<file path="src/rtl/mc_ctrl_if.sv">
// Control bundle between mc_ctrl (master) and the IFU/datapath side (slave).
interface mc_ctrl_if #(
    parameter int unsigned CNT_W = 32
);
    logic [31:0]      instruction;
    logic             pc_wr;
    logic [1:0]       nPC_sel;
    logic             j_sel;
    logic             ir_wr;
    logic             reg_wr;
    logic [1:0]       reg_dst;
    logic [1:0]       mem_to_reg;
    logic             alu_src;
    logic [1:0]       alu_op;
    logic [1:0]       ext_op;
    logic             mem_wr;
    logic [3:0]       state;
    logic [CNT_W-1:0] instr_cnt;
    logic             halted;

    modport master (
        input  instruction,
        output pc_wr, nPC_sel, j_sel, ir_wr, reg_wr, reg_dst, mem_to_reg,
               alu_src, alu_op, ext_op, mem_wr, state, instr_cnt, halted
    );

    modport slave (
        output instruction,
        input  pc_wr, nPC_sel, j_sel, ir_wr, reg_wr, reg_dst, mem_to_reg,
               alu_src, alu_op, ext_op, mem_wr, state, instr_cnt, halted
    );
endinterface

</file>
<file path="src/rtl/mc_ctrl.sv">
// Multi-cycle Moore control unit for the MIPS-lite subset, fed by the IFU.
// Optional macro MC_CTRL_ILLEGAL_HALT_EN: illegal opcodes halt until reset.
module mc_ctrl #(
    parameter int unsigned CNT_W = 32
) (
    input  logic       clk,
    input  logic       rst,
    mc_ctrl_if.master  bus
);
    typedef enum logic [3:0] {
        S_FETCH   = 4'd0,
        S_DECODE  = 4'd1,
        S_MEM_ADR = 4'd2,
        S_MEM_RD  = 4'd3,
        S_MEM_WB  = 4'd4,
        S_MEM_WR  = 4'd5,
        S_EXE     = 4'd6,
        S_ALU_WB  = 4'd7,
        S_BRANCH  = 4'd8,
        S_JUMP    = 4'd9,
        S_HALT    = 4'd10
    } state_e;

    typedef enum logic [3:0] {
        C_ADDU, C_SUBU, C_ORI, C_LUI, C_LW, C_SW, C_BEQ, C_J, C_JAL, C_ILL
    } cls_e;

    state_e           state_q, state_d;
    logic [31:0]      ir_q;
    logic [CNT_W-1:0] cnt_q;
    cls_e             cls;

    logic       pc_wr, j_sel, ir_wr, reg_wr, alu_src, mem_wr, halted;
    logic [1:0] nPC_sel, reg_dst, mem_to_reg, alu_op, ext_op;

    logic unused_ir;
    assign unused_ir = ^ir_q[25:6];

    always_comb begin
        cls = C_ILL;
        case (ir_q[31:26])
            6'b000000: begin
                if (ir_q[5:0] == 6'b100001)      cls = C_ADDU;
                else if (ir_q[5:0] == 6'b100011) cls = C_SUBU;
            end
            6'b001101: cls = C_ORI;
            6'b001111: cls = C_LUI;
            6'b100011: cls = C_LW;
            6'b101011: cls = C_SW;
            6'b000100: cls = C_BEQ;
            6'b000010: cls = C_J;
            6'b000011: cls = C_JAL;
            default:   cls = C_ILL;
        endcase
    end

    always_ff @(posedge clk) begin
        if (rst) begin
            state_q <= S_FETCH;
            ir_q    <= '0;
            cnt_q   <= '0;
        end else begin
            state_q <= state_d;
            if (ir_wr) ir_q  <= bus.instruction;
            if (pc_wr) cnt_q <= cnt_q + CNT_W'(1);
        end
    end

    always_comb begin
        state_d    = S_FETCH;
        pc_wr      = 1'b0;
        nPC_sel    = 2'b00;
        j_sel      = 1'b0;
        ir_wr      = 1'b0;
        reg_wr     = 1'b0;
        reg_dst    = 2'b00;
        mem_to_reg = 2'b00;
        alu_src    = 1'b0;
        alu_op     = 2'b00;
        ext_op     = 2'b00;
        mem_wr     = 1'b0;
        halted     = 1'b0;
        case (state_q)
            S_FETCH: begin
                ir_wr   = 1'b1;
                state_d = S_DECODE;
            end
            S_DECODE: begin
                case (cls)
                    C_ADDU, C_SUBU, C_ORI, C_LUI: state_d = S_EXE;
                    C_LW, C_SW:                   state_d = S_MEM_ADR;
                    C_BEQ:                        state_d = S_BRANCH;
                    C_J, C_JAL:                   state_d = S_JUMP;
`ifdef MC_CTRL_ILLEGAL_HALT_EN
                    default:                      state_d = S_HALT;
`else
                    default:                      state_d = S_JUMP;
`endif
                endcase
            end
            // ALU_WB reuses the EXE decode so the ALU controls stay stable into writeback
            S_EXE, S_ALU_WB: begin
                case (cls)
                    C_SUBU:  alu_op = 2'b01;
                    C_ORI: begin
                        alu_op  = 2'b10;
                        alu_src = 1'b1;
                    end
                    C_LUI: begin
                        alu_src = 1'b1;
                        ext_op  = 2'b10;
                    end
                    default: alu_op = 2'b00;
                endcase
                if (state_q == S_ALU_WB) begin
                    reg_wr  = 1'b1;
                    pc_wr   = 1'b1;
                    reg_dst = (cls == C_ADDU || cls == C_SUBU) ? 2'b01 : 2'b00;
                    state_d = S_FETCH;
                end else begin
                    state_d = S_ALU_WB;
                end
            end
            S_MEM_ADR, S_MEM_RD, S_MEM_WR: begin
                alu_src = 1'b1;
                ext_op  = 2'b01;
                if (state_q == S_MEM_ADR) begin
                    state_d = (cls == C_SW) ? S_MEM_WR : S_MEM_RD;
                end else if (state_q == S_MEM_RD) begin
                    state_d = S_MEM_WB;
                end else begin
                    mem_wr  = 1'b1;
                    pc_wr   = 1'b1;
                    state_d = S_FETCH;
                end
            end
            S_MEM_WB: begin
                reg_wr     = 1'b1;
                mem_to_reg = 2'b01;
                pc_wr      = 1'b1;
                state_d    = S_FETCH;
            end
            S_BRANCH: begin
                alu_op  = 2'b01;
                ext_op  = 2'b01;
                nPC_sel = 2'b10;
                pc_wr   = 1'b1;
                state_d = S_FETCH;
            end
            // Illegal opcodes land here as a plain pc+4 step when halting is disabled
            S_JUMP: begin
                pc_wr = 1'b1;
                if (cls == C_J || cls == C_JAL) j_sel = 1'b1;
                if (cls == C_JAL) begin
                    reg_wr     = 1'b1;
                    reg_dst    = 2'b10;
                    mem_to_reg = 2'b10;
                end
                state_d = S_FETCH;
            end
`ifdef MC_CTRL_ILLEGAL_HALT_EN
            S_HALT: begin
                halted  = 1'b1;
                state_d = S_HALT;
            end
`endif
            default: state_d = S_FETCH;
        endcase
    end

    assign bus.pc_wr      = pc_wr;
    assign bus.nPC_sel    = nPC_sel;
    assign bus.j_sel      = j_sel;
    assign bus.ir_wr      = ir_wr;
    assign bus.reg_wr     = reg_wr;
    assign bus.reg_dst    = reg_dst;
    assign bus.mem_to_reg = mem_to_reg;
    assign bus.alu_src    = alu_src;
    assign bus.alu_op     = alu_op;
    assign bus.ext_op     = ext_op;
    assign bus.mem_wr     = mem_wr;
    assign bus.state      = state_q;
    assign bus.instr_cnt  = cnt_q;
    assign bus.halted     = halted;
endmodule
</file>
<file path="src/flat_wrapper.sv">
// flat-port wrapper written by rule: the top's interface ports become plain ports
module mc_ctrl_flat 
#(
    parameter int unsigned CNT_W = 32
)
  (clk, rst, bus_instruction, bus_pc_wr, bus_nPC_sel, bus_j_sel, bus_ir_wr, bus_reg_wr, bus_reg_dst, bus_mem_to_reg, bus_alu_src, bus_alu_op, bus_ext_op, bus_mem_wr, bus_state, bus_instr_cnt, bus_halted);
  mc_ctrl_if #(.CNT_W(CNT_W)) bus_i ();
  input  logic clk;
  input  logic rst;
  input wire logic [$bits(bus_i.instruction)-1:0] bus_instruction;
  output wire logic [$bits(bus_i.pc_wr)-1:0] bus_pc_wr;
  output wire logic [$bits(bus_i.nPC_sel)-1:0] bus_nPC_sel;
  output wire logic [$bits(bus_i.j_sel)-1:0] bus_j_sel;
  output wire logic [$bits(bus_i.ir_wr)-1:0] bus_ir_wr;
  output wire logic [$bits(bus_i.reg_wr)-1:0] bus_reg_wr;
  output wire logic [$bits(bus_i.reg_dst)-1:0] bus_reg_dst;
  output wire logic [$bits(bus_i.mem_to_reg)-1:0] bus_mem_to_reg;
  output wire logic [$bits(bus_i.alu_src)-1:0] bus_alu_src;
  output wire logic [$bits(bus_i.alu_op)-1:0] bus_alu_op;
  output wire logic [$bits(bus_i.ext_op)-1:0] bus_ext_op;
  output wire logic [$bits(bus_i.mem_wr)-1:0] bus_mem_wr;
  output wire logic [$bits(bus_i.state)-1:0] bus_state;
  output wire logic [$bits(bus_i.instr_cnt)-1:0] bus_instr_cnt;
  output wire logic [$bits(bus_i.halted)-1:0] bus_halted;
  assign bus_i.instruction = bus_instruction;
  assign bus_pc_wr = bus_i.pc_wr;
  assign bus_nPC_sel = bus_i.nPC_sel;
  assign bus_j_sel = bus_i.j_sel;
  assign bus_ir_wr = bus_i.ir_wr;
  assign bus_reg_wr = bus_i.reg_wr;
  assign bus_reg_dst = bus_i.reg_dst;
  assign bus_mem_to_reg = bus_i.mem_to_reg;
  assign bus_alu_src = bus_i.alu_src;
  assign bus_alu_op = bus_i.alu_op;
  assign bus_ext_op = bus_i.ext_op;
  assign bus_mem_wr = bus_i.mem_wr;
  assign bus_state = bus_i.state;
  assign bus_instr_cnt = bus_i.instr_cnt;
  assign bus_halted = bus_i.halted;
  mc_ctrl #(.CNT_W(CNT_W)) u_core (.clk(clk), .rst(rst), .bus(bus_i));
endmodule
</file>
<file path="config.mk">
export PLATFORM = asap7
export DESIGN_NAME = mc_ctrl_flat
export DESIGN_NICKNAME = d
export VERILOG_FILES = /design/src/rtl/mc_ctrl_if.sv /design/src/rtl/mc_ctrl.sv /design/src/flat_wrapper.sv
export SDC_FILE = /design/constraint.sdc
export NUM_CORES = 1
export LEC_CHECK = 0
export BUFFER_PORTS_ARGS = -buffer_cell BUFx2_ASAP7_75t_R
export CAP_MARGIN = 20
export CORE_MARGIN = 0.75
export CORE_UTILIZATION = 40
export CORNER = TC
export DETAILED_ROUTE_END_ITERATION = 16
export PLACE_DENSITY = 0.67
export SLEW_MARGIN = 5
export SYNTH_ARGS = -nofsm -noshare
export SYNTH_HDL_FRONTEND = slang
export SYNTH_SLANG_ARGS = --single-unit
</file>
<file path="constraint.sdc">
# times in ps, capacitances in fF
create_clock -name clk -period 420 [get_ports clk]
set_input_delay 126 -clock clk [delete_from_list [all_inputs] [get_ports clk]]
set_output_delay 126 -clock clk [all_outputs]
set_load 0.5 [all_outputs]
</file>
==> flow_summary.yaml, run 1 <==
global_routing:
  grt_pass1_vias: 3288
  grt_pass1_wl_mm: 1.43
  grt_start_max_net_pins: 27
  overflow: 0
  grtUsageTotal: 0.0757
clock_tree:
  cts_sinks: 48
  clock_path_buffers: 2
  cts_buffers: 5
  htreeDepth: 2
  clk_latency_ps: 60
  cts-root-buf: "BUFx2"
  clkTransAtPathRegs_ps: 54
  cts_tree: "built"
  postCtsHoldBufs: 0
sta:
  finalHoldViolCount: 0
  worst_slack_ps: -28.3
  fmax_mhz: 2230
  slew_headroom: 0.608
  setup_viol: 7
  tns_ps: -144
  clock_skew_ps: 8.01
  finalCriticalPeriod_ps: 448
  worst_pin_slew_ps: 126
  grt_setup_unrepaired: "true"
  post-route-period-util: 1.07
  drv_slew: 0
outcome:
  status: "finished, violations left"
  failed_checks: "setup timing"
floorplanning:
  dieArea_um2: 141
  core_area_um2: 106
  num_rows: 38
  die_y_um: 11.9
  io_pins: 87
  die_w_um: 11.9
  initial_utilization: 0.405
synth:
  ys_seq_area_frac: 0.325
  ys.flop_type: "DFFHQNx1"
  syn_area_um2: 43.1
  postSynth.asyncResetShare: 0
  postSynthAreaPerCell_um2: 0.121
  synth_cells: 356
  synth-seq-cells: 48
  yosys.area.top_type: "DFFHQNx1"
  synthDominantCellAreaShare: 0.325
  synth_cell_types: 34
  yosysWarningCount: 1
  synth_area_leaders: "DFFHQNx1, AND3x1, OA211x2"
cells_and_area:
  diodes: 0
  final_area_um2: 51.4
  nFillCells: 586
  area_growth_pct: 19.2
  layout_commonest_cell: "BUFx2"
  drive_gt1_frac: 0.425
  final_cells: 504
  layout_common_cells: "BUFx2, INVx1, DFFHQNx1"
  utilization: 0.483
  fin_nets: 461
worst_setup_path:
  crit_required_ps: 294
  cp_max_fo: 7
  arrival_ps: 322
  startpoint_type: "flop"
  cp-end-kind: "output pin"
  crit_type: "flop to output pin"
drt:
  m4_length_um: 71
  route.detailed.vias_per_inst: 6.84
  drtIter0Drc: 46
  totalWireLength_um: 868
  wl_per_cell_um: 1.72
  drc_errors: 0
  dr_wl_m3_um: 435
  ant_nets: 0
  vias: 3445
  m2_length_um: 339
  drtPass1Iterations: 4
placement:
  numPortBuffers: 64
  placed_area_um2: 49.1
  dp_cells: 485
  gp_congestion: 0.517
  post-dp-hpwl_um: 647
  dp_slack_ps: 22.4
run:
  max-cap-violations: 0
power_and_ir_drop:
  power_density_mw_per_mm2: 10500
  ir_drop_v: 0.00329
  power_leakage_nw: 48.3
hold_path:
  hold_path_class: "flop to flop"
-- through the flow --
stage | hold WS (ps) | total power (W)
floorplan | 59.1 | 0.000401
CTS | 63.4 | 0.000534
detailed placement | 64.4 | 0.000450
global placement | 63.1 | 0.000448
finish | 63.9 | 0.000538
global route | 66.0 | 0.000557
-- cells in the mapped netlist, types with 3 or more instances --
cell type / number
INVx1: 50
DFFHQNx1: 48
AND3x1: 29
BUFx2: 21
NOR2x1: 19
OA211x2: 19
NAND2x1: 17
OR2x2: 17
OR4x1: 15
AO21x1: 12
AND2x2: 11
AND4x1: 11
OA21x2: 11
OR3x1: 11
OR5x1: 11
OAI21x1: 10
AOI21x1: 7
AOI211x1: 6
XNOR2x2: 5
AND5x1: 4
AO31x2: 4
AO211x2: 3
-- repair_timing --
action,CTS,global route
gates cloned,0,0
pin swaps,8,3
setup buffers,10,1
endpoints found under the setup margin,7,7
gates resized for setup,19,2
-- critical path, stage by stage (launching register included) --
cell	delay, ps
DFFHQNx2	85
AND4x1	38
AO31x2	27
OA31x2	28
AOI211x1	26
AO221x1	38
BUFx3	19
-- state kept, by name, summed over array words and instances, names as in the netlist --
register              count
u_core.bus.instr_cnt     32
u_core.bus.state          4
u_core.ir_q              12
-- area by class of cell --
type,count,area (µm²),share of cell area
timing repair buffer,86,6.93,0.135
tie,2,0.0875,0.00170
inverter,51,2.32,0.0451
tap,76,2.22,0.0431
sequential,48,14.1,0.274
clock buffer,5,0.365,0.00709
clock inverter,3,0.335,0.00652
multi-input combinational,233,25.1,0.488
-- report_power, final --
group          leakage (nW)  switching (W)  total (W)  internal, W
Sequential             10.9      0.0000230   0.000193     0.000170
Combinational          36.6       0.000132   0.000276     0.000143
Clock                 0.776      0.0000514  0.0000689    0.0000175
-- worst paths after layout --
path,start,cells past startpoint,to,slack [ps]
max,u_core.ir_q[27],6,bus_reg_wr,-28
min,u_core.bus.instr_cnt[17],1,u_core.bus.instr_cnt[17],64
max reg2reg,u_core.bus.instr_cnt[2],5,u_core.bus.instr_cnt[23],71
min reg2reg,u_core.bus.instr_cnt[17],1,u_core.bus.instr_cnt[17],64
-- cells by family (layout without fill, tap and decap cells) --
family	Yosys count	in the layout	synth area share
xor+xnor	7	7	0.0260
other cells	1	2	0.00101
buf+inv	74	145	0.0970
flops	48	48	0.325
simple gates	149	149	0.326
compound gates	77	77	0.226
-- metal layers --
layer / share of wire / global-route usage
M6: 0 / 0
M5: 0.024 / 0.0153
M4: 0.082 / 0.0229
M2: 0.39 / 0.168
M3: 0.50 / 0.161
M7: 0 / 0
No activity file was read; power rests on OpenSTA's default activity.
==> inputs of run 2 (changes only) <==
--- a/config.mk
+++ b/config.mk
@@ -5,6 +5,7 @@
 export SDC_FILE = /design/constraint.sdc
 export NUM_CORES = 1
 export LEC_CHECK = 0
+export ABC_AREA = 1
 export BUFFER_PORTS_ARGS = -buffer_cell BUFx2_ASAP7_75t_R
 export CAP_MARGIN = 20
 export CORE_MARGIN = 0.75
==> run 2 against run 1 <==
The run still ends with setup timing unresolved. Power up 16%. Combinational power up 20%. Clock power up 35%. Sequential power up 3%. Global-route usage down 0.45 points. Cell count up 8.1%. Core utilization up 1.6 points. Sequential cell count unchanged. Clock skew down 1.8 ps. Maximum frequency down 1.5%. Worst setup slack worse by 6.8 ps. Critical path type unchanged. Highest routed layer unchanged.
==> flow_summary.yaml, run 2 <==
outcome:
  status: "finished, violations left"
  failed_checks: "setup timing"
sta:
  tns_ps: -214
  slew_headroom: 0.741
  setup_viol: 7
  finalCriticalPeriod_ps: 455
  fmax_mhz: 2200
  drv_slew: 0
  post-route-period-util: 1.08
  clock_skew_ps: 6.17
  worst_slack_ps: -35.1
  grt_setup_unrepaired: "true"
  finalHoldViolCount: 0
  worst_pin_slew_ps: 82.9
  hold_ws_ps: 58.8
synth:
  yosys.area.top_type: "DFFHQNx1"
  synth_comb_area_leader: "simple AND/OR/NAND/NOR gates"
  synthDominantCellAreaShare: 0.314
  synth_compound_area_frac: 0.194
  postSynthAreaPerCell_um2: 0.116
  synth.most_common_cell: "INVx1"
  ys_seq_area_frac: 0.314
  yosys-top-cells-count: "INVx1, DFFHQNx1, NAND2x1, NOR2x1, AND3x1"
  synth-seq-cells: 48
  ys.flop_type: "DFFHQNx1"
  synthSimpleGateAreaFrac: 0.388
  synth_xor_xnor_area_share: 0.00393
  synth_cells: 384
  synth_area_leaders: "DFFHQNx1, NAND2x1, NOR2x1"
  synthAdderAreaFrac: 0
  yosysWarningCount: 1
  synth_cell_types: 33
  syn_area_um2: 44.6
  postSynth.asyncResetShare: 0
placement:
  placed_area_um2: 50.9
  post-dp-hpwl_um: 659
  dp_slack_ps: 20.5
  gp_congestion: 0.504
  numPortBuffers: 64
worst_setup_path:
  cpPeakStageDelay_ps: 79
  cp_max_fo: 5
  arrival_ps: 329
  crit_chain: "INVx1, OR4x1, NAND2x1, NOR2x1, NAND2x1, OR2x2, NOR2x1, BUFx2"
  cp-end-kind: "output pin"
  crit_type: "flop to output pin"
  critPathSlowestCell: "DFFHQNx1"
  startpoint_type: "flop"
  crit_required_ps: 294
cells_and_area:
  nFillCells: 600
  fin_nets: 502
  final_area_um2: 54.0
  layout_commonest_cell: "BUFx2"
  diodes: 0
  drive_gt1_frac: 0.365
  largest_register_ffs: 32
  area_growth_pct: 21.1
  layout_common_cells: "BUFx2, INVx1, DFFHQNx1"
clock_tree:
  cts-root-buf: "BUFx2"
  htreeDepth: 2
  cts_sinks: 48
  clk_latency_ps: 59
  clkTransAtPathRegs_ps: 48
  cts_tree: "built"
  clock_path_buffers: 2
  postCtsHoldBufs: 0
  cts_buffers: 5
hold_path:
  hold_path_class: "flop to flop"
drt:
  drc_errors: 0
  route.detailed.vias_per_inst: 6.01
  wl_per_cell_um: 1.52
  drtIter0Drc: 56
  ant_nets: 0
  vias: 3276
  totalWireLength_um: 829
  drtPass1Iterations: 2
floorplanning:
  die_w_um: 12.1
  initial_utilization: 0.412
  io_pins: 87
  core_area_um2: 108
  num_rows: 38
  dieArea_um2: 145
  die_y_um: 12.1
global_routing:
  grt_pass1_wl_mm: 1.39
  grtUsageTotal: 0.0712
  grt_start_max_net_pins: 25
  overflow: 0
  grt_pass1_vias: 3138
run:
  max-cap-violations: 0
power_and_ir_drop:
  ir_drop_v: 0.00644
  power_leakage_nw: 49.5
  power_density_mw_per_mm2: 11600
[run 2: cell types whose count changed after synthesis, moves of 14 or more]
cell     delta
NOR2x1     +22
NAND2x1    +30
BUFx2      -14
OR2x2      -16
INVx1      +14
[run 2: through the flow]
step	util	cells	power [W]
3_3_place_gp	0.471	520	0.000487
6_report	0.499	545	0.000623
2_1_floorplan	-	385	0.000448
3_5_place_dp	0.471	520	0.000488
4_1_cts	0.493	539	0.000604
5_1_grt	0.499	545	0.000649
[run 2: report_power, final]
part / internal [W] / switching (W) / total (W)
Clock: 0.0000467 / 0.0000462 / 0.0000929
Combinational: 0.000146 / 0.000186 / 0.000332
Sequential: 0.000179 / 0.0000197 / 0.000198
Total: 0.000371 / 0.000252 / 0.000623
[run 2: critical path: cells and delay by family (launching register included)]
family | cells | cell delay (ps)
buf+inv | 2 | 40
simple gates | 6 | 150
flops | 1 | 79
[run 2: cells by family (layout without fill, tap and decap cells)]
family | count (synthesis) | after routing
AOI/OAI and AO/OA | 78 | 78
xor gates and xnor gates | 1 | 1
buffers and inverters | 82 | 166
DFF | 48 | 48
other | 1 | 2
and+or+nand+nor | 174 | 174
[run 2: worst paths after layout]
path,start,end,slack [ps],cells after the start
min reg2reg,u_core.bus.instr_cnt[31],u_core.bus.instr_cnt[31],59,1
max reg2reg,u_core.bus.state[0],u_core.bus.instr_cnt[19],107,10
max,u_core.ir_q[26],bus_reg_dst[1],-35,8
min,u_core.bus.instr_cnt[31],u_core.bus.instr_cnt[31],59,1
[run 2: layout make-up]
class                           count  area, µm²  share of cell area
Clock buffer                        7       1.01              0.0186
Clock inverter                      1     0.0729             0.00135
Inverter                           71       3.27              0.0605
Multi-Input combinational cell    253       26.5               0.490
Sequential cell                    48       14.0               0.259
Tap cell                           76       2.22              0.0411
Tie cell                            2     0.0875             0.00162
Timing Repair Buffer               87       6.85               0.127
[run 2: layer usage]
layer	wire [µm]	GRT usage
M7	0	0
M6	0	0
M5	20	0.0169
M4	64	0.0236
M3	416	0.146
M2	328	0.158
[run 2: repair_timing]
item / 4_1_cts / 5_1_grt
resized for setup: 5 / 7
setup buffers: 11 / 6
pin swaps: 11 / 13
setup endpoints to repair: 7 / 8
cloned: 0 / 0
